This run uses the ASAP7 PDK with modified .lib files. The gates' delay, capacitance and power values were changed, so the results differ from those of the original ASAP7. The other PDK files (.lef, .gds, wire RC) are unchanged.

### src/rtl/complete_queue.sv
// complete_queue: buffered completion stage between the EX units and the ROB.
// Up to N_IN completion lanes per cycle are compacted in lane order into a
// circular queue. Up to N_OUT of the oldest entries drain per cycle as ROB
// update lanes. Upstream backpressure (ex_stall) depends only on registered
// occupancy. A flush (or reset) discards every queued entry.
module complete_queue #(
    parameter int N_IN      = 2,
    parameter int N_OUT     = 2,
    parameter int DEPTH     = 8,
    parameter int ROB_IDX_W = 6,
    parameter int ADDR_W    = 32
) (
    input  logic                               clock,
    input  logic                               reset,
    input  logic [N_IN-1:0]                    ex_valid,
    input  logic [N_IN-1:0][ROB_IDX_W-1:0]     ex_rob_idx,
    input  logic [N_IN-1:0]                    ex_branch_valid,
    input  logic [N_IN-1:0]                    ex_branch_taken,
    input  logic [N_IN-1:0][ADDR_W-1:0]        ex_branch_target,
    output logic                               ex_stall,
    input  logic                               rob_stall,
    input  logic                               flush,
    output logic [N_OUT-1:0]                   upd_valid,
    output logic [N_OUT-1:0][ROB_IDX_W-1:0]    upd_idx,
    output logic [N_OUT-1:0]                   upd_branch_taken,
    output logic [N_OUT-1:0][ADDR_W-1:0]       upd_branch_targets,
    output logic [$clog2(DEPTH):0]             occupancy
);

    localparam int PTR_W = $clog2(DEPTH);
    localparam int CNT_W = PTR_W + 1;

    // Queue storage (data only, never reset)
    logic [ROB_IDX_W-1:0] r_idx    [DEPTH];
    logic                 r_taken  [DEPTH];
    logic [ADDR_W-1:0]    r_target [DEPTH];

    // Control state
    logic [PTR_W-1:0] r_head;
    logic [PTR_W-1:0] r_tail;
    logic [CNT_W-1:0] r_count;

    logic             w_enq_en;
    logic             w_deq_ok;
    logic [CNT_W-1:0] w_enq_n;
    logic [CNT_W-1:0] w_deq_n;
    logic [PTR_W-1:0] w_wr_ptr [N_IN];

    // Conservative stall: only registered occupancy is considered, so a
    // dequeue in this same cycle never unblocks the upstream lanes.
    assign ex_stall  = ({1'b0, r_count} + (CNT_W+1)'(N_IN)) > (CNT_W+1)'(DEPTH);
    assign occupancy = r_count;

    // Flush and reset both win over enqueue and dequeue.
    assign w_enq_en = reset & ~flush & ~ex_stall;
    assign w_deq_ok = reset & ~flush & ~rob_stall;

    // Compaction: each valid lane goes to tail plus the number of valid lanes below it.
    always_comb begin : enq_ctrl
        logic [CNT_W-1:0] w_ofs;
        w_ofs = '0;
        for (int i = 0; i < N_IN; i++) begin
            w_wr_ptr[i] = r_tail + w_ofs[PTR_W-1:0];
            if (ex_valid[i]) begin
                w_ofs = w_ofs + CNT_W'(1);
            end
        end
        w_enq_n = w_enq_en ? w_ofs : '0;
    end

    // Dequeue count: as many of the oldest entries as lanes allow.
    always_comb begin
        w_deq_n = '0;
        if (w_deq_ok) begin
            w_deq_n = (r_count < CNT_W'(N_OUT)) ? r_count : CNT_W'(N_OUT);
        end
    end

    // Update lanes: show entry head+j when present, else drive zeros.
    always_comb begin : upd_drive
        logic [PTR_W-1:0] w_rd_ptr;
        upd_valid          = '0;
        upd_idx            = '0;
        upd_branch_taken   = '0;
        upd_branch_targets = '0;
        w_rd_ptr           = '0;
        for (int j = 0; j < N_OUT; j++) begin
            w_rd_ptr = r_head + PTR_W'(j);
            if (w_deq_ok && (CNT_W'(j) < r_count)) begin
                upd_valid[j]          = 1'b1;
                upd_idx[j]            = r_idx[w_rd_ptr];
                upd_branch_taken[j]   = r_taken[w_rd_ptr];
                upd_branch_targets[j] = r_target[w_rd_ptr];
            end
        end
    end

    // Pointer and count update; reset and flush clear the queue.
    always_ff @(posedge clock) begin
        if (!reset || flush) begin
            r_head  <= '0;
            r_tail  <= '0;
            r_count <= '0;
        end else begin
            r_head  <= r_head + w_deq_n[PTR_W-1:0];
            r_tail  <= r_tail + w_enq_n[PTR_W-1:0];
            r_count <= r_count + w_enq_n - w_deq_n;
        end
    end

    // Entry write with sanitising: non-branch completions store taken=0, target=0.
    always_ff @(posedge clock) begin
        for (int i = 0; i < N_IN; i++) begin
            if (w_enq_en && ex_valid[i]) begin
                r_idx[w_wr_ptr[i]]    <= ex_rob_idx[i];
                r_taken[w_wr_ptr[i]]  <= ex_branch_valid[i] & ex_branch_taken[i];
                r_target[w_wr_ptr[i]] <= ex_branch_valid[i] ? ex_branch_target[i] : '0;
            end
        end
    end

`ifndef SYNTHESIS
    a_count_max: assert property (@(posedge clock) disable iff (!reset)
        r_count <= CNT_W'(DEPTH));
    a_no_enq_stall: assert property (@(posedge clock) disable iff (!reset)
        ex_stall |-> (w_enq_n == '0));
`endif

endmodule

### config.mk
export PLATFORM = asap7
export DESIGN_NAME = complete_queue
export DESIGN_NICKNAME = d
export VERILOG_FILES = /design/src/rtl/complete_queue.sv
export SDC_FILE = /design/constraint.sdc
export NUM_CORES = 1
export LEC_CHECK = 0
export BC_NLDM_LIB_FILES = /design/modified/asap7sc7p5t_AO_RVT_FF_nldm_211120.lib /design/modified/asap7sc7p5t_INVBUF_RVT_FF_nldm_220122.lib /design/modified/asap7sc7p5t_OA_RVT_FF_nldm_211120.lib /design/modified/asap7sc7p5t_SIMPLE_RVT_FF_nldm_211120.lib /design/modified/asap7sc7p5t_SEQ_RVT_FF_nldm_220123.lib
export BUFFER_PORTS_ARGS = -buffer_cell BUFx2_ASAP7_75t_R
export CAP_MARGIN = 20
export CORE_AREA = 1.2 1.2 23.1 23.3
export CORNER = BC
export DETAILED_ROUTE_END_ITERATION = 7
export DIE_AREA = 0 0 24.3 24.5
export PLACE_DENSITY = 0.88
export SLEW_MARGIN = 20
export SYNTH_ARGS = -nofsm -noshare
export SYNTH_HDL_FRONTEND = slang
export SYNTH_SLANG_ARGS = --single-unit
export TNS_END_PERCENT = 20
### constraint.sdc
# times in ps, capacitances in fF
create_clock -name clock -period 730 [get_ports clock]
set_input_delay 146 -clock clock [delete_from_list [all_inputs] [get_ports clock]]
set_output_delay 146 -clock clock [all_outputs]
set_load 5 [all_outputs]
### asap7_excerpts/config.mk
# Excerpt of asap7/config.mk
# A value set with ?= is a default, which the design's own settings replace.
export DONT_USE_CELLS          = *x1p*_ASAP7* *xp*_ASAP7*
export DONT_USE_CELLS          += SDF* ICG*
export IO_PLACER_H             ?= M4
export IO_PLACER_V             ?= M5
export PLACE_DENSITY ?= 0.60
export MIN_ROUTING_LAYER       ?= M2
export MIN_CLK_ROUTING_LAYER   ?= M4
export MAX_ROUTING_LAYER       ?= M7
### asap7_excerpts/tech.lef
# Excerpt of asap7/lef/asap7_tech_1x_201209.lef
LAYER M1
  TYPE ROUTING ;
  DIRECTION VERTICAL ;
  PITCH 0.036 ;
  WIDTH 0.018 ;
END M1
LAYER M2
  TYPE ROUTING ;
  DIRECTION HORIZONTAL ;
  WIDTH 0.018 ;
  PITCH 0.045 0.036 ;
END M2
LAYER M3
  TYPE ROUTING ;
  DIRECTION VERTICAL ;
  PITCH 0.036 ;
  WIDTH 0.018 ;
END M3
LAYER M4
  TYPE ROUTING ;
  DIRECTION HORIZONTAL ;
  PITCH 0.048 ;
  WIDTH 0.024 ;
END M4
LAYER M5
  TYPE ROUTING ;
  DIRECTION VERTICAL ;
  PITCH 0.048 ;
  WIDTH 0.024 ;
END M5
LAYER M6
  TYPE ROUTING ;
  DIRECTION HORIZONTAL ;
  PITCH 0.064 ;
  WIDTH 0.032 ;
END M6
LAYER M7
  TYPE ROUTING ;
  DIRECTION VERTICAL ;
  PITCH 0.064 ;
  WIDTH 0.032 ;
  TYPE ROUTING ;
  DIRECTION VERTICAL ;
END M7
# Excerpt of asap7/lef/asap7sc7p5t_28_R_1x_220121a.lef
SITE asap7sc7p5t
  CLASS CORE ;
  SIZE 0.054 BY 0.270 ;
END asap7sc7p5t
### asap7_excerpts/setRC.tcl
# Excerpt of asap7/setRC.tcl
# kohm/um and fF/um, for estimates until the routed wires are extracted.
set_layer_rc -layer M2 -resistance 4.62311E-02 -capacitance 1.84542E-01
set_layer_rc -layer M3 -resistance 3.63251E-02 -capacitance 1.53955E-01
set_layer_rc -layer M4 -resistance 2.03083E-02 -capacitance 1.89434E-01
set_layer_rc -layer M5 -resistance 1.93005E-02 -capacitance 1.71593E-01
set_layer_rc -layer M6 -resistance 1.18619E-02 -capacitance 1.76146E-01
set_layer_rc -layer M7 -resistance 1.25311E-02 -capacitance 1.47030E-01
set_wire_rc -signal -resistance 3.23151E-02 -capacitance 1.73323E-01
set_wire_rc -clock -resistance 5.13971E-02 -capacitance 1.44549E-01
### asap7_excerpts/modified/cells.lib
/* modified .lib (not the original values) */
/* Excerpt of the modified library that the flow read. Cells: for some kinds of gate, the type with
   the most total area after synthesis of the first run. Some cells of the worst setup path after
   layout of the first run are included. Some of that path's arcs have their delay table, with only
   the index points near the path's slews and loads. Of an arc's conditions, only those that set its
   delay on the path are kept. The other tables are samples, cut to their first index points. Units
   and nominal conditions, the same in each file, are given once. Everything else is left out. */
/* /design/modified/asap7sc7p5t_AO_RVT_FF_nldm_211120.lib (modified) */
library (asap7sc7p5t_AO_RVT_FF_nldm_211120) {
  delay_model : table_lookup;
  capacitive_load_unit (1,ff);
  leakage_power_unit : "1pW";
  time_unit : "1ps";
  voltage_unit : "1V";
  nom_voltage : 0.77;
  lu_table_template (delay_template_7x7_x1) {
    variable_1 : input_net_transition;
    variable_2 : total_output_net_capacitance;
  }
  power_lut_template (power_template_7x7_x1) {
    variable_1 : input_transition_time;
    variable_2 : total_output_net_capacitance;
  }
  cell (AOI21x1_ASAP7_75t_R) {
    area : 0.11664;
    leakage_power () {
      value : 59.7865;
    }
    pin (Y) {
      direction : output;
      function : "(!A1 * !B) + (!A2 * !B)";
      timing () {
        related_pin : "A1";
        timing_sense : negative_unate;
        timing_type : combinational;
        cell_rise (delay_template_7x7_x1) {
          index_1 ("5, 10");
          index_2 ("0.36, 0.72, 1.44");
          values ( \
            "3.93897, 4.62288, 5.92598", \
            "4.55951, 5.31981, 6.64547" \
          );
        }
      }
      internal_power () {
        related_pin : "B";
        when : "(!A1 * !A2)";
        rise_power (power_template_7x7_x1) {
          index_1 ("5, 10");
          index_2 ("0.36, 0.72, 1.44");
          values ( \
            "0.350784, 0.355949, 0.361316", \
            "0.344881, 0.347746, 0.3528" \
          );
        }
      }
    }
    pin (A1) {
      direction : input;
      capacitance : 1.56214;
      rise_capacitance : 1.54133;
      fall_capacitance : 1.56214;
    }
    pin (A2) {
      direction : input;
      capacitance : 1.37311;
      rise_capacitance : 1.37194;
      fall_capacitance : 1.37311;
    }
    pin (B) {
      direction : input;
      capacitance : 1.56444;
      rise_capacitance : 1.56444;
      fall_capacitance : 1.5613;
    }
  }
}
/* /design/modified/asap7sc7p5t_INVBUF_RVT_FF_nldm_220122.lib (modified) */
library (asap7sc7p5t_INVBUF_RVT_FF_nldm_211120) {
  lu_table_template (delay_template_7x7_x1) {
    variable_1 : input_net_transition;
    variable_2 : total_output_net_capacitance;
  }
  cell (BUFx2_ASAP7_75t_R) {
    area : 0.0729;
    leakage_power () {
      value : 99.1556;
    }
    pin (Y) {
      direction : output;
      function : "A";
      timing () {
        related_pin : "A";
        timing_sense : positive_unate;
        timing_type : combinational;
        cell_fall (delay_template_7x7_x1) {
          index_1 ("5, 10, 20");
          index_2 ("2.88, 5.76");
          values ( \
            "13.5768, 16.8963", \
            "15.0032, 18.2972", \
            "17.7301, 21.0264" \
          );
        }
      }
    }
    pin (A) {
      direction : input;
      capacitance : 0.496256;
      rise_capacitance : 0.496256;
      fall_capacitance : 0.495967;
    }
  }
  cell (INVx1_ASAP7_75t_R) {
    area : 0.04374;
    leakage_power () {
      value : 37.8348;
    }
    pin (Y) {
      direction : output;
      function : "!A";
      timing () {
        related_pin : "A";
        timing_sense : negative_unate;
        timing_type : combinational;
        cell_fall (delay_template_7x7_x1) {
          index_1 ("80, 160, 320");
          index_2 ("23.04, 46.08");
          values ( \
            "58.4852, 97.5769", \
            "76.3952, 116.299", \
            "100.098, 151.42" \
          );
        }
      }
    }
    pin (A) {
      direction : input;
      capacitance : 0.608507;
      rise_capacitance : 0.608473;
      fall_capacitance : 0.608507;
    }
  }
}
/* /design/modified/asap7sc7p5t_OA_RVT_FF_nldm_211120.lib (modified) */
library (asap7sc7p5t_OA_RVT_FF_nldm_211120) {
  lu_table_template (delay_template_7x7_x1) {
    variable_1 : input_net_transition;
    variable_2 : total_output_net_capacitance;
  }
  power_lut_template (power_template_7x7_x1) {
    variable_1 : input_transition_time;
    variable_2 : total_output_net_capacitance;
  }
  cell (OA211x2_ASAP7_75t_R) {
    area : 0.11664;
    leakage_power () {
      value : 94.4882;
    }
    pin (Y) {
      direction : output;
      function : "(A1 * B * C) + (A2 * B * C)";
      timing () {
        related_pin : "B";
        timing_sense : positive_unate;
        timing_type : combinational;
        when : "(A1 * A2 * C)";
        cell_fall (delay_template_7x7_x1) {
          index_1 ("5, 10, 20");
          index_2 ("1.44, 2.88");
          values ( \
            "24.5481, 27.3118", \
            "26.0683, 28.8289", \
            "29.0709, 31.8354" \
          );
        }
      }
      internal_power () {
        related_pin : "C";
        when : "(!A1 * A2 * B)";
        rise_power (power_template_7x7_x1) {
          index_1 ("5, 10");
          index_2 ("1.44, 2.88, 5.76");
          values ( \
            "0.273314, 0.280459, 0.291456", \
            "0.27078, 0.277683, 0.288775" \
          );
        }
      }
    }
    pin (A1) {
      direction : input;
      capacitance : 0.676458;
      rise_capacitance : 0.670799;
      fall_capacitance : 0.676458;
    }
    pin (A2) {
      direction : input;
      capacitance : 0.713024;
      rise_capacitance : 0.712584;
      fall_capacitance : 0.713024;
    }
    pin (B) {
      direction : input;
      capacitance : 0.546271;
      rise_capacitance : 0.546271;
      fall_capacitance : 0.537864;
    }
    pin (C) {
      direction : input;
      capacitance : 0.559076;
      rise_capacitance : 0.559076;
      fall_capacitance : 0.548928;
    }
  }
}
/* /design/modified/asap7sc7p5t_SIMPLE_RVT_FF_nldm_211120.lib (modified) */
library (asap7sc7p5t_SIMPLE_RVT_FF_nldm_250407) {
  lu_table_template (delay_template_7x7) {
    variable_1 : input_net_transition;
    variable_2 : total_output_net_capacitance;
  }
  cell (AND2x2_ASAP7_75t_R) {
    area : 0.08748;
    cell_leakage_power : 57.5754;
    leakage_power () {
      value : 57.5754;
    }
    pin (Y) {
      direction : output;
      function : "(A * B)";
      timing () {
        related_pin : "A";
        timing_sense : positive_unate;
        timing_type : combinational;
        cell_rise (delay_template_7x7) {
          index_1 ("5, 10, 20");
          index_2 ("1.44, 2.88");
          values ( \
            "10.4085, 12.1907", \
            "11.1032, 12.8837", \
            "12.3431, 14.133" \
          );
        }
      }
    }
    pin (A) {
      direction : input;
      capacitance : 0.712564;
      rise_capacitance : 0.712564;
      fall_capacitance : 0.698337;
    }
    pin (B) {
      direction : input;
      capacitance : 0.727034;
      rise_capacitance : 0.725935;
      fall_capacitance : 0.727034;
    }
  }
  cell (FAx1_ASAP7_75t_R) {
    area : 0.20412;
    cell_leakage_power : 120.707;
    leakage_power () {
      value : 120.707;
    }
    pin (CON) {
      direction : output;
      function : "(!A * !B) + (!A * !CI) + (!B * !CI)";
      timing () {
        related_pin : "A";
        timing_sense : negative_unate;
        timing_type : combinational;
        cell_rise (delay_template_7x7) {
          index_1 ("5, 10, 20");
          index_2 ("0.72, 1.44, 2.88");
          values ( \
            "10.3941, 13.1912, 18.724", \
            "11.3963, 14.2028, 19.752", \
            "13.2296, 16.0359, 21.5991" \
          );
        }
      }
    }
    pin (SN) {
      direction : output;
      function : "(A * B * !CI) + (A * !B * CI) + (!A * B * CI) + (!A * !B * !CI)";
    }
    pin (A) {
      direction : input;
      capacitance : 2.28847;
      rise_capacitance : 2.28847;
      fall_capacitance : 2.28637;
    }
    pin (B) {
      direction : input;
      capacitance : 2.51102;
      rise_capacitance : 2.50736;
      fall_capacitance : 2.51102;
    }
    pin (CI) {
      direction : input;
      capacitance : 1.84944;
      rise_capacitance : 1.84692;
      fall_capacitance : 1.84944;
    }
  }
  cell (NAND2x1_ASAP7_75t_R) {
    area : 0.08748;
    cell_leakage_power : 67.9112;
    leakage_power () {
      value : 67.9112;
    }
    pin (Y) {
      direction : output;
      function : "(!A) + (!B)";
      timing () {
        related_pin : "A";
        timing_sense : negative_unate;
        timing_type : combinational;
        cell_rise (delay_template_7x7) {
          index_1 ("80, 160");
          index_2 ("2.88, 5.76, 11.52, 23.04");
          values ( \
            "29.2817, 39.0772, 54.6221, 81.1513", \
            "40.446, 53.2671, 73.8293, 105.436" \
          );
        }
      }
    }
    pin (A) {
      direction : input;
      capacitance : 1.3703;
      rise_capacitance : 1.3703;
      fall_capacitance : 1.32754;
    }
    pin (B) {
      direction : input;
      capacitance : 1.3723;
      rise_capacitance : 1.37025;
      fall_capacitance : 1.3723;
    }
  }
  cell (NOR2x1_ASAP7_75t_R) {
    area : 0.08748;
    cell_leakage_power : 33.0285;
    leakage_power () {
      value : 33.0285;
    }
    pin (Y) {
      direction : output;
      function : "(!A * !B)";
      timing () {
        related_pin : "A";
        timing_sense : negative_unate;
        timing_type : combinational;
        cell_rise (delay_template_7x7) {
          index_1 ("5, 10");
          index_2 ("0.72, 1.44");
          values ( \
            "4.66781, 5.96741", \
            "5.50625, 6.84733" \
          );
        }
      }
    }
    pin (A) {
      direction : input;
      capacitance : 0.958707;
      rise_capacitance : 0.92642;
      fall_capacitance : 0.958707;
    }
    pin (B) {
      direction : input;
      capacitance : 0.971687;
      rise_capacitance : 0.971687;
      fall_capacitance : 0.969962;
    }
  }
  cell (OR3x1_ASAP7_75t_R) {
    area : 0.08748;
    cell_leakage_power : 59.7015;
    leakage_power () {
      value : 59.7015;
    }
    pin (Y) {
      direction : output;
      function : "(A) + (B) + (C)";
      timing () {
        related_pin : "C";
        timing_sense : positive_unate;
        timing_type : combinational;
        cell_fall (delay_template_7x7) {
          index_1 ("20, 40");
          index_2 ("0.72, 1.44");
          values ( \
            "14.7412, 16.4271", \
            "16.425, 18.1664" \
          );
        }
      }
    }
    pin (A) {
      direction : input;
      capacitance : 0.712528;
      rise_capacitance : 0.712528;
      fall_capacitance : 0.711189;
    }
    pin (B) {
      direction : input;
      capacitance : 0.668374;
      rise_capacitance : 0.655591;
      fall_capacitance : 0.668374;
    }
    pin (C) {
      direction : input;
      capacitance : 0.704432;
      rise_capacitance : 0.690148;
      fall_capacitance : 0.704432;
    }
  }
  cell (XNOR2x2_ASAP7_75t_R) {
    area : 0.16038;
    cell_leakage_power : 205.305;
    leakage_power () {
      value : 205.305;
    }
    pin (Y) {
      direction : output;
      function : "(A * B) + (!A * !B)";
      timing () {
        related_pin : "A";
        timing_sense : non_unate;
        timing_type : combinational;
        cell_rise (delay_template_7x7) {
          index_1 ("5, 10, 20");
          index_2 ("1.44, 2.88");
          values ( \
            "12.0265, 13.3416", \
            "12.6966, 14.0148", \
            "13.8695, 15.186" \
          );
        }
      }
    }
    pin (A) {
      direction : input;
      capacitance : 1.07142;
      rise_capacitance : 1.06507;
      fall_capacitance : 1.07142;
    }
    pin (B) {
      direction : input;
      capacitance : 1.0042;
      rise_capacitance : 1.0042;
      fall_capacitance : 0.909035;
    }
  }
}
/* /design/modified/asap7sc7p5t_SEQ_RVT_FF_nldm_220123.lib (modified) */
library (asap7sc7p5t_SEQ_RVT_FF_nldm_220123) {
  lu_table_template (delay_template_7x7) {
    variable_1 : input_net_transition;
    variable_2 : total_output_net_capacitance;
  }
  power_lut_template (passive_power_template_7x1) {
    variable_1 : input_transition_time;
  }
  cell (DFFHQNx1_ASAP7_75t_R) {
    area : 0.2916;
    leakage_power () {
      value : 105.489;
    }
    pin (QN) {
      direction : output;
      function : "IQN";
    }
    pin (CLK) {
      direction : input;
      capacitance : 0.469809;
      rise_capacitance : 0.465704;
      fall_capacitance : 0.469809;
      internal_power () {
        when : "(!D * !QN)";
        fall_power (passive_power_template_7x1) {
          index_1 ("5, 10, 20");
          values ( \
            "0.510957, 0.506832, 0.503161" \
          );
        }
      }
    }
    pin (D) {
      direction : input;
      capacitance : 0.559215;
      rise_capacitance : 0.559215;
      fall_capacitance : 0.55733;
    }
    ff (IQN,IQNN) {
      clocked_on : "CLK";
      next_state : "!D";
    }
  }
  cell (DFFHQNx2_ASAP7_75t_R) {
    area : 0.30618;
    pin (QN) {
      direction : output;
      function : "IQN";
      timing () {
        related_pin : "CLK";
        timing_sense : non_unate;
        timing_type : rising_edge;
        cell_rise (delay_template_7x7) {
          index_1 ("5, 10, 20");
          index_2 ("23.04, 46.08, 92.16");
          values ( \
            "44.8431, 63.1011, 98.9017", \
            "45.7795, 64.0474, 99.8404", \
            "47.291, 65.5567, 101.351" \
          );
        }
      }
    }
    pin (CLK) {
      direction : input;
      capacitance : 0.469763;
      rise_capacitance : 0.465673;
      fall_capacitance : 0.469763;
    }
    pin (D) {
      direction : input;
      capacitance : 0.559398;
      rise_capacitance : 0.559398;
      fall_capacitance : 0.557489;
    }
    ff (IQN,IQNN) {
      clocked_on : "CLK";
      next_state : "!D";
    }
  }
}
Results with the modified .lib:
Cells and area after synthesis of the first run, for the excerpt's cell types
Instances and area: DFFHQNx1 (count 322, area 93.895 um^2); OA211x2 (count 345, area 40.241 um^2); AOI21x1 (count 188, area 21.928 um^2); NAND2x1 (count 242, area 21.170 um^2); BUFx2 (count 242, area 17.642 um^2); OR3x1 (count 119, area 10.410 um^2); INVx1 (count 197, area 8.617 um^2); AND2x2 (count 89, area 7.786 um^2); NOR2x1 (count 17, area 1.487 um^2); FAx1 (count 4, area 0.816 um^2); XNOR2x2 (count 3, area 0.481 um^2); other types (30) (count 745, area 82.887 um^2); all cells (count 2513, area 307.361 um^2).

Slew, load and delay along the final worst setup path of the first run
Loads are pin plus wire capacitance. Wire resistance can move a delay away from a plain table lookup.

Kind: register to output. Launch clock arrival: 56.1 ps.

Arcs: DFFHQNx2 (pins CLK -> QN, transitions rise -> rise, wire delay to the input 0.0 ps, input transition 12.5 ps, load capacitance 64.28 fF, arc delay 65.6 ps); INVx1 (pins A -> Y, transitions rise -> fall, wire delay to the input 21.5 ps, input transition 144.5 ps, load capacitance 27.93 fF, arc delay 77.7 ps); NAND2x1 (pins A -> Y, transitions fall -> rise, wire delay to the input 6.3 ps, input transition 125.0 ps, load capacitance 6.95 fF, arc delay 50.6 ps); BUFx3 (pins A -> Y, transitions rise -> rise, wire delay to the input 0.4 ps, input transition 62.4 ps, load capacitance 39.00 fF, arc delay 36.9 ps); OAI22x1 (pins A2 -> Y, transitions rise -> fall, wire delay to the input 23.0 ps, input transition 103.9 ps, load capacitance 1.01 fF, arc delay 17.7 ps); OR3x1 (pins C -> Y, transitions fall -> fall, wire delay to the input 0.1 ps, input transition 25.2 ps, load capacitance 0.67 fF, arc delay 15.0 ps); OA211x2 (pins B -> Y, transitions fall -> fall, wire delay to the input 0.1 ps, input transition 7.4 ps, load capacitance 0.55 fF, arc delay 23.6 ps); BUFx2 (pins A -> Y, transitions fall -> fall, wire delay to the input 0.0 ps, input transition 9.0 ps, load capacitance 5.21 fF, arc delay 17.1 ps).

Arrival time: 412.1 ps. Data required time: 584.0 ps. Setup slack: 171.9 ps.

Results with the modified .lib:
==> results of run 1 <==
[how the worst min path moves through the flow]
stage / to / cells after the start
2_1_floorplan: r_target[3][1] / 1
3_3_place_gp: r_target[3][1] / 1
3_5_place_dp: r_target[3][1] / 1
4_1_cts: r_target[3][1] / 1
5_1_grt: r_target[3][1] / 1
6_report: r_target[3][1] / 1
[worst max-delay path, delay by kind of cell (launching register included)]
family | cells | cell delay (ps)
simple gates | 2 | 66
buf+inv | 3 | 132
compound gates | 2 | 41
flops | 1 | 66
[flip-flops by register name, indices dropped and copies added (netlist names)]
register,cells
r_head,3
r_taken,8
occupancy,4
r_idx,48
r_tail,3
r_target,256
[kinds of logic (layout without fill, tap and decap cells)]
group	after synthesis	after routing	synth area share (%)
flops	322	322	30.5
fa+ha+maj	5	5	0.308
xor+xnor	5	5	0.261
simple gates	616	616	17.9
compound gates	1084	1084	41.1
buf+inv	481	447	9.95
[Yosys cell counts, types with 4 or more instances]
| cell | number |
|---|---|
| OA211x2 | 345 |
| DFFHQNx1 | 322 |
| BUFx2 | 242 |
| NAND2x1 | 242 |
| INVx1 | 197 |
| AOI21x1 | 188 |
| AO21x1 | 180 |
| OR3x1 | 119 |
| AND2x2 | 89 |
| AO32x1 | 89 |
| OA21x2 | 83 |
| OR2x2 | 71 |
| AND3x1 | 55 |
| OAI22x1 | 54 |
| AO221x1 | 47 |
| AO22x1 | 33 |
| BUFx3 | 26 |
| AOI221x1 | 17 |
| NOR2x1 | 17 |
| OAI21x1 | 16 |
| AOI22x1 | 14 |
| AND4x1 | 12 |
| AO222x2 | 8 |
| BUFx6f | 8 |
| BUFx4f | 7 |
| OA22x2 | 5 |
| AOI211x1 | 4 |
| FAx1 | 4 |
[area by class of cell]
type | count | area (um2) | share of cell area, %
well taps | 162 | 4.72 | 1.49
repair buffers | 217 | 20.7 | 6.51
multi-input cells | 1710 | 183 | 57.6
clock inverters | 8 | 0.554 | 0.174
inverters | 198 | 8.69 | 2.73
clock buffers | 24 | 6.15 | 1.94
flip-flops and latches | 322 | 93.9 | 29.6
[metrics by stage]
stage               total power [mW]  cell area, um2  util [%]  worst slack [ps]
finish                          1.52             318      66.6               172
global route                    1.54             318      66.6               168
CTS                             1.50             316      66.2               191
detailed placement              1.11             309      64.8               210
global placement                1.10             305      64.0               214
floorplan                       1.05             307         -               312
[layer usage]
metal  track usage, %  part of all wire (%)  up-vias
M2               40.3                    26    14100
M5               4.41                   4.5       39
M7                  0                 0.031        -
M4               7.02                    22      505
M3               38.6                    47     3687
M6              0.361                  0.41        2
M1                  -                     -     9059
[power groups by stage]
stage	logic (mW)	clock network, mW	registers [mW]
final	0.485	0.416	0.619
after floorplan	0.424	0	0.622
after detailed placement	0.475	0	0.631
after global placement	0.470	0	0.630
after global routing	0.497	0.426	0.621
after CTS	0.478	0.409	0.618
==> summary.md, run 1 <==
| Metric | Value |
|---|---|
| Count of antenna diodes in the layout | `0` |
| Initial Util | `64.4%` |
| Post-synth top area share | `30.5%` |
| Post-Route Setup TNS | `0 ps` |
| M3 routed wirelength | `4590 um` |
| Min Hold Slack | `21.0 ps` |
| Buffer depth of the longest clock path | `3` |
| DIE AREA | `595 um2` |
| Syn Area/Cell | `0.122 um2` |
| Setup crit end | `upd_branch_targets[38]` |
| Maximum number of pins on one net before global-route repair | `105` |
| CTS root buf | `BUFx8` |
| Worst min-delay path category | `reg2reg` |
| Critical path type | `reg2out` |
| Source-to-sink clock delay at the later pin of the worst-skew pair | `56 ps` |
| Critical-path maximum fanout | `52` |
| Peak supply drop | `2.32 mV` |
| Clock net sink count | `322` |
| Mapped Cells | `2513` |
| Drt first-iter violations | `1054` |
| DIE HEIGHT | `24.5 um` |
| Maximum capacitance violations | `0` |
| Fin. max-slew vios | `0` |
| Transition at the pin with the smallest max-transition slack | `253 ps` |
| Synth Register Bits | `322` |
| Global-route wire length before repair | `13900 um` |
| Most frequent standard cell in the layout excluding fill and tap cells | `OA211x2` |
| Finish-stage setup viols | `0` |
| Destination of the worst register-to-register timing path | `r_target[4][2]` |
| Leading area contributor after synthesis | `DFFHQNx1` |
| Number of nets at the end of the flow | `2558` |
| Net Sw Frac | `33.6%` |
| Share of total power in the clock network | `27.4%` |
| Ys Warns | `1` |
| Placed wire-length estimate after detailed placement | `5730 um` |
| Max transition margin | `20.8%` |
| Post-cts resize count | `0` |
| Number of port buffers | `170` |
| Residual DRC | `0` |
| Vias in the first global route | `23.6k` |
| Worst setup path start | `r_head[0]` |
| Chain of cells forming the critical path | `INVx1 -> NAND2x1 -> BUFx3 -> OAI22x1 -> OR3x1 -> OA211x2 -> BUFx2` |
| Portion of total power attributed to sequential cells | `40.7%` |
| Int Power | `1.01 mW` |
| Slowest cell on the critical path | `INVx1` |
| Leak Pwr | `191 nW` |
| Share of cells above drive strength 1 | `35.1%` |
| M4 Routed Length | `2080 um` |
| Routability congestion estimate from global placement | `0.611` |
| Via count | `27.4k` |
| M2 wire length | `2530 um` |
| Kind of start point of the critical path | `flop` |
| Power per unit of standard cell area | `4780 mW/mm2` |
| Global-route total usage across every layer | `18.6%` |
| Total instance count after detailed placement | `2602` |
| Required time worst endpoint | `584 ps` |
| Signed area change from the synthesized netlist to the final layout | `3.38%` |
| Syn nets | `2603` |
| Setup Fix Bufs, Post-CTS | `0` |
| RSZ-0062 raised after global routing | `no` |
| Antenna Nets Post-Route | `0` |
| Most used DFF post-synth | `DFFHQNx1` |
| Filler cells | `2353` |
| FFs w/ async S/R, synth | `0%` |
| Net switching power figure | `0.510 mW` |
| Number of unique standard cell types used by synthesis | `41` |
| Most area-consuming cells after synthesis | `DFFHQNx1 31%, OA211x2 13%, AOI21x1 7.1%` |
| Combinational share of power | `31.9%` |
| Per-cell routed wire length | `3.67 um` |
| Commonest cells after routing, fill and taps aside | `345 x OA211x2, 320 x DFFHQNx1, 240 x NAND2x1` |
| Portion of the post-synthesis area used by sequential elements | `30.5%` |
| Number of CTS-inserted buffers | `19` |
| Outcome | `finished, final reports clean` |
| Count of hold buffers inserted by post-cts repair | `0` |
| Total overflow reported by the global router | `0` |
| Arrival time at the worst endpoint | `412 ps` |
| Startpoint of the tightest hold check path | `r_target[3][1]` |
| CTS tree | `done` |
| Post-synthesis cell area | `307 um2` |
| Core footprint | `477 um2` |
| Clock edge transition at the registers on the reported setup and hold paths | `13 ps` |
| Capturing element type of the critical path | `output pin` |
| Ports | `171` |
| Delay of the slowest critical-path stage | `78 ps` |
| Worst reg2reg path depth | `6` |
| FF-to-FF Start | `r_tail[2]` |
| Post-route insts no fill | `2641` |
| H-tree levels | `1` |
| Chip Width | `24.3 um` |
| Placement Rows | `81` |
| Max Clock Skew | `4.94 ps` |
| Final count of hold timing violations | `0` |
| Clock period minus worst slack | `558 ps` |
| Via-to-Cell Ratio | `10.4` |
| Total Wirelength | `9690 um` |
| Highest attainable clock frequency | `1790 MHz` |
| TritonRoute pass-1 iters | `5` |
| R2R setup slack | `369 ps` |
| Period Utilization, post-route | `76.5%` |
Power figures use the tool's default switching activity.
==> run 2: changes to the inputs <==
--- a/config.mk
+++ b/config.mk
@@ -8,11 +8,11 @@
 export BC_NLDM_LIB_FILES = /design/modified/asap7sc7p5t_AO_RVT_FF_nldm_211120.lib /design/modified/asap7sc7p5t_INVBUF_RVT_FF_nldm_220122.lib /design/modified/asap7sc7p5t_OA_RVT_FF_nldm_211120.lib /design/modified/asap7sc7p5t_SIMPLE_RVT_FF_nldm_211120.lib /design/modified/asap7sc7p5t_SEQ_RVT_FF_nldm_220123.lib
 export BUFFER_PORTS_ARGS = -buffer_cell BUFx2_ASAP7_75t_R
 export CAP_MARGIN = 20
-export CORE_AREA = 1.2 1.2 23.1 23.3
+export CORE_AREA = 1.2 1.2 24.8 25
 export CORNER = BC
 export DETAILED_ROUTE_END_ITERATION = 7
-export DIE_AREA = 0 0 24.3 24.5
-export PLACE_DENSITY = 0.88
+export DIE_AREA = 0 0 26 26.2
+export PLACE_DENSITY = 0.81
 export SLEW_MARGIN = 20
 export SYNTH_ARGS = -nofsm -noshare
 export SYNTH_HDL_FRONTEND = slang
==> constraint.sdc (replaced) <==
# times in ps, capacitances in fF
create_clock -name clock -period 470 [get_ports clock]
set_input_delay 94 -clock clock [delete_from_list [all_inputs] [get_ports clock]]
set_output_delay 94 -clock clock [all_outputs]
set_load 5 [all_outputs]
Results with the modified .lib:
==> run 2 against run 1 <==
  * Combinational power grew 55%
  * Design area decreased by 0.41%
  * Sequential power increased by 55%
  * Worst setup slack got worse by 150 ps
  * Sequential share of layout area up 0.12 points
  * Worst hold slack improved by 0.49 ps
  * Via count fell by 1.1%
  * Utilization down 9.4 points
==> summary.md, run 2 (synthesis gave the netlist of run 1 again) <==
| Metric | Value |
|---|---|
| Most numerous cell on the critical path | `OA211x2` |
| Outcome | `finished, final reports clean` |
| Gate family responsible for the most delay along the worst path | `compound AO/OA/AOI/OAI gates` |
| Total overflow reported by the global router | `0` |
| Routability congestion estimate from global placement | `0.612` |
| Max reg flops | `256` |
| M4 Routed Length | `1970 um` |
| RSZ-0062 raised after global routing | `no` |
| Maximum capacitance violations | `0` |
| Max Clock Skew | `4.14 ps` |
| Fin. max-slew vios | `0` |
| Power per unit of standard cell area | `7480 mW/mm2` |
| TritonRoute pass-1 iters | `5` |
| Initial Util | `55.6%` |
| Core footprint | `553 um2` |
| Highest attainable clock frequency | `2240 MHz` |
| Antenna Nets Post-Route | `0` |
| DIE HEIGHT | `26.2 um` |
| Required time worst endpoint | `376 ps` |
| Signed area change from the synthesized netlist to the final layout | `2.96%` |
| Global-route wire length before repair | `14000 um` |
| Maximum number of pins on one net before global-route repair | `106` |
| Via count | `27.1k` |
| Capturing element type of the critical path | `output pin` |
| Delay of the slowest critical-path stage | `60 ps` |
| Vias in the first global route | `23.8k` |
| Peak supply drop | `3.15 mV` |
| Placement Rows | `87` |
| CTS root buf | `BUFx8` |
| Number of nets at the end of the flow | `2573` |
| Clock period minus worst slack | `447 ps` |
| Arrival time at the worst endpoint | `353 ps` |
| Commonest cells after routing, fill and taps aside | `345 x OA211x2, 320 x DFFHQNx1, 240 x NAND2x1` |
| Clock edge transition at the registers on the reported setup and hold paths | `11 ps` |
| Transition at the pin with the smallest max-transition slack | `266 ps` |
| Total design power | `2.37 mW` |
| Critical path type | `reg2out` |
| M2 wire length | `2780 um` |
| Total Wirelength | `9820 um` |
| Count of hold buffers inserted by post-cts repair | `0` |
| Number of port buffers | `170` |
| Clock net sink count | `322` |
| Post-cts resize count | `0` |
| H-tree levels | `1` |
| Leak Pwr | `184 nW` |
| Chain of cells forming the critical path | `BUFx6f -> OA211x2 -> OR3x1 -> OA211x2 -> BUFx2` |
| Worst min-delay path category | `reg2reg` |
| CTS tree | `done` |
| Number of buffers and inverters on the critical path | `2` |
| Count of antenna diodes in the layout | `0` |
| DIE AREA | `681 um2` |
| Critical-path maximum fanout | `88` |
| Placed wire-length estimate after detailed placement | `5990 um` |
| Chip Width | `26 um` |
| Period Utilization, post-route | `95.1%` |
| M3 routed wirelength | `4600 um` |
| Setup Fix Bufs, Post-CTS | `0` |
| Finish-stage setup viols | `0` |
| Number of CTS-inserted buffers | `19` |
| Drt first-iter violations | `1095` |
| Slowest cell on the critical path | `OA211x2` |
| Residual DRC | `0` |
| Max transition margin | `16.9%` |
| Most frequent standard cell in the layout excluding fill and tap cells | `OA211x2` |
| Per-cell routed wire length | `3.68 um` |
| Final count of hold timing violations | `0` |
| Global-route total usage across every layer | `16.7%` |
| Buffer depth of the longest clock path | `3` |
| Source-to-sink clock delay at the later pin of the worst-skew pair | `57 ps` |
| Share of cells above drive strength 1 | `35.5%` |
| Ports | `171` |
| Via-to-Cell Ratio | `10.2` |
| Kind of start point of the critical path | `flop` |
| Post-Route Setup TNS | `0 ps` |
run 2: changes by cell type in the layout (fill, tap and decap cells not counted), sizes merged:
| cell | change |
|---|---|
| BUF | +19 |
| INV | -3 |
run 2: path summary, 6_finish.rpt:
check                                     from                endpoint  slack [ps]  cells past startpoint
worst max register to register       r_tail[2]             r_idx[1][0]         141                      6
worst min-delay path            r_target[6][0]          r_target[6][0]          21                      1
worst max-delay path                 r_head[1]  upd_branch_targets[15]          23                      5
worst min register to register  r_target[6][0]          r_target[6][0]          21                      1
run 2: power by group:
| group | leakage [nW] | switching, mW | internal, mW |
|---|---|---|---|
| registers | 32.9 | 0.108 | 0.852 |
| clock network | 7.34 | 0.355 | 0.302 |
| logic | 144 | 0.329 | 0.420 |
run 2: metal layers:
| layer | GRT usage [%] | vias up | share of wire, % |
|---|---|---|---|
| M7 | 0.124 | - | 0.071 |
| M2 | 36.7 | 14300 | 28 |
| M4 | 5.92 | 440 | 20 |
| M6 | 0.00913 | 2 | 0.17 |
| M5 | 4.27 | 25 | 4.5 |
| M1 | - | 9090 | - |
| M3 | 34.1 | 3308 | 47 |
run 2: per-stage QoR:
| stage | utilization (%) | instance area [um2] | hold WS (ps) | instances | worst slack [ps] |
|---|---|---|---|---|---|
| global placement | 55.9 | 309 | 20.7 | 2634 | 92.2 |
| CTS | 57.2 | 316 | 21.3 | 2669 | 66.7 |
| detailed placement | 56.0 | 310 | 20.9 | 2636 | 86.3 |
| floorplan | - | 307 | 20.1 | 2513 | 156 |
| finish | 57.2 | 316 | 21.5 | 2669 | 23.0 |
| global route | 57.2 | 316 | 22.1 | 2669 | 53.8 |
run 2: cell type report:
type	count	area, um2
clock buffer	28	6.49
clock inverter	5	0.321
fill	2711	237
inverter	198	8.69
multi-input combinational	1710	183
sequential	322	93.9
tap	174	5.07
timing repair buffer	232	18.9
==> run 3: changes to the inputs <==
--- a/config.mk
+++ b/config.mk
@@ -8,11 +8,11 @@
 export BC_NLDM_LIB_FILES = /design/modified/asap7sc7p5t_AO_RVT_FF_nldm_211120.lib /design/modified/asap7sc7p5t_INVBUF_RVT_FF_nldm_220122.lib /design/modified/asap7sc7p5t_OA_RVT_FF_nldm_211120.lib /design/modified/asap7sc7p5t_SIMPLE_RVT_FF_nldm_211120.lib /design/modified/asap7sc7p5t_SEQ_RVT_FF_nldm_220123.lib
 export BUFFER_PORTS_ARGS = -buffer_cell BUFx2_ASAP7_75t_R
 export CAP_MARGIN = 20
-export CORE_AREA = 1.2 1.2 24.8 25
+export CORE_AREA = 1.2 1.2 26.1 26.3
 export CORNER = BC
 export DETAILED_ROUTE_END_ITERATION = 7
-export DIE_AREA = 0 0 26 26.2
-export PLACE_DENSITY = 0.81
+export DIE_AREA = 0 0 27.3 27.5
+export PLACE_DENSITY = 0.72
 export SLEW_MARGIN = 20
 export SYNTH_ARGS = -nofsm -noshare
 export SYNTH_HDL_FRONTEND = slang
==> constraint.sdc (replaced) <==
# times in ps, capacitances in fF
create_clock -name clock -period 430 [get_ports clock]
set_input_delay 86 -clock clock [delete_from_list [all_inputs] [get_ports clock]]
set_output_delay 86 -clock clock [all_outputs]
set_load 5 [all_outputs]
Results with the modified .lib:
==> run 3 against run 2 <==
  * The run now ends with max-slew violations, negative setup slack unresolved
  * Global-route usage down 1.2 points
  * Final cell count grew 0.67%
  * Design area rose by 0.54%
  * Wire length is 3.5% higher
  * Sequential share of layout area fell by 0.16 points
  * Sequential cell count is the same
  * Total power is 11% higher
  * First-iteration DRC count is 16% lower
  * Die area grew 10%
  * Register-to-register slack got worse by 2 ps
  * Worst hold slack worse by 0.12 ps
  * Largest power group unchanged
==> summary.md, run 3 (synthesis gave the netlist of run 1 again) <==
| Metric | Value |
|---|---|
| Outcome | `complete, but fails checks` |
| Failing checks | `max-slew violations, negative setup slack` |
| Gate family responsible for the most delay along the worst path | `compound AO/OA/AOI/OAI gates` |
| Number of buffers and inverters on the critical path | `2` |
| Number of CTS-inserted buffers | `20` |
| Net Sw Frac | `33.4%` |
| Leak Pwr | `186 nW` |
| Maximum number of pins on one net before global-route repair | `90` |
| Required time worst endpoint | `344 ps` |
| Min Hold Slack | `21.4 ps` |
| DIE HEIGHT | `27.5 um` |
| Number of port buffers | `170` |
| Max transition margin | `-10.9%` |
| Chain of cells forming the critical path | `BUFx6f -> OA211x2 -> OR3x1 -> OA211x2 -> BUFx2` |
| Worst min-delay path category | `reg2reg` |
| Clock net sink count | `322` |
| Area of combinational cells with multiple inputs | `183 um2` |
| Combined flip-flop and latch cell area | `93.9 um2` |
| Clock edge transition at the registers on the reported setup and hold paths | `11 ps` |
| Transition at the pin with the smallest max-transition slack | `355 ps` |
| Max reg flops | `256` |
| M2 wire length | `3040 um` |
| Commonest cells after routing, fill and taps aside | `345 x OA211x2, 320 x DFFHQNx1, 240 x NAND2x1` |
| RSZ-0062 raised after global routing | `no` |
| Peak supply drop | `3.20 mV` |
| Net switching power figure | `0.879 mW` |
| Core footprint | `617 um2` |
| Antenna Nets Post-Route | `0` |
| Setup Fix Bufs, Post-CTS | `0` |
| Chip Width | `27.3 um` |
| Combinational share of power | `31.0%` |
| Capturing element type of the critical path | `output pin` |
| Share of cells above drive strength 1 | `35.7%` |
| Slowest cell on the critical path | `OA211x2` |
| Via count | `27.1k` |
| Int Power | `1.75 mW` |
| Number of nets at the end of the flow | `2581` |
| Worst Slack Setup Final | `-22.1 ps` |
| Share of total power in the clock network | `29.1%` |
| Most frequent standard cell in the layout excluding fill and tap cells | `OA211x2` |
| Ports | `171` |
| Buffer depth of the longest clock path | `3` |
| CTS root buf | `BUFx8` |
| Filler cells | `3143` |
| Residual DRC | `0` |
| Power per unit of standard cell area | `8270 mW/mm2` |
| Portion of total power attributed to sequential cells | `39.9%` |
| Global-route wire length before repair | `14300 um` |
| Count of antenna diodes in the layout | `0` |
| Initial Util | `49.8%` |
| Total instance count after detailed placement | `2653` |
| Most numerous cell on the critical path | `OA211x2` |
| Max Clock Skew | `5.03 ps` |
| Vias in the first global route | `23.3k` |
| Via-to-Cell Ratio | `10.1` |
| Count of hold buffers inserted by post-cts repair | `0` |
| Arrival time at the worst endpoint | `366 ps` |
| Placement Rows | `92` |
| Routability congestion estimate from global placement | `0.601` |
| Highest attainable clock frequency | `2210 MHz` |
| Delay of the slowest critical-path stage | `69 ps` |
| Period Utilization, post-route | `105%` |
| Clock period minus worst slack | `452 ps` |
| Per-cell routed wire length | `3.78 um` |
| Post-cts resize count | `0` |
| Source-to-sink clock delay at the later pin of the worst-skew pair | `59 ps` |
| Final count of hold timing violations | `0` |
| TritonRoute pass-1 iters | `5` |
| Kind of start point of the critical path | `flop` |
| H-tree levels | `1` |
| Placed wire-length estimate after detailed placement | `6290 um` |
| Critical path type | `reg2out` |
| Drt first-iter violations | `917` |
| Total Wirelength | `10200 um` |
| Maximum capacitance violations | `0` |
| M3 routed wirelength | `4790 um` |
| DIE AREA | `751 um2` |
| Post-route insts no fill | `2687` |
| Total overflow reported by the global router | `0` |
| Fin. max-slew vios | `39` |
| CTS tree | `done` |
| Finish-stage setup viols | `9` |
| M4 Routed Length | `1900 um` |
| Global-route total usage across every layer | `15.5%` |
| Signed area change from the synthesized netlist to the final layout | `3.51%` |
| Critical-path maximum fanout | `89` |
run 3: cell types whose count changed in the layout (fill, tap and decap cells not counted), sizes merged:
cell and delta:
BUF +7, CKINVDC +1
run 3: area by class of cell:
class	instances	share of cell area, %
Tap cell	184	1.69
Clock inverter	6	0.229
Sequential cell	322	29.5
Multi-Input combinational cell	1710	57.5
Timing Repair Buffer	239	6.12
Clock buffer	28	2.18
Inverter	198	2.73
run 3: power groups by stage:
stage | registers (mW) | clock network [mW] | logic, mW
3_5_place_dp | 1.07 | 0 | 0.804
2_1_floorplan | 1.06 | 0 | 0.721
4_1_cts | 1.05 | 0.757 | 0.806
3_3_place_gp | 1.07 | 0 | 0.798
6_report | 1.05 | 0.766 | 0.815
5_1_grt | 1.05 | 0.789 | 0.840
run 3: path summary, 6_finish.rpt:
kind / from / end / slack [ps] / depth (start not counted)
hold / removal: r_target[3][1] / r_target[3][1] / 21 / 1
hold reg to reg: r_target[3][1] / r_target[3][1] / 21 / 1
setup / recovery: r_head[1] / upd_branch_targets[17] / -22 / 5
setup reg to reg: r_tail[2] / r_target[6][27] / 139 / 5
run 3: per-layer routing:
layer | share of wire (%) | global-route usage [%] | vias to the layer above
M4 | 19 | 6.25 | 411
M3 | 47 | 31.1 | 3145
M1 | - | - | 9106
M6 | 0.020 | 0 | 4
M5 | 4.2 | 3.87 | 12
M2 | 30 | 34.4 | 14400
M7 | 0.069 | 0.0960 | -
run 3: metrics by stage:
stage | setup TNS (ps) | cell area, um2 | power (mW) | setup slack (ps) | utilization [%]
6_report | -139 | 318 | 2.63 | -22.1 | 51.6
5_1_grt | 0 | 318 | 2.68 | 15.6 | 51.6
4_1_cts | 0 | 318 | 2.61 | 33.8 | 51.6
3_5_place_dp | 0 | 310 | 1.88 | 79.9 | 50.3
3_3_place_gp | 0 | 310 | 1.87 | 81.8 | 50.3
2_1_floorplan | 0 | 307 | 1.78 | 132 | -
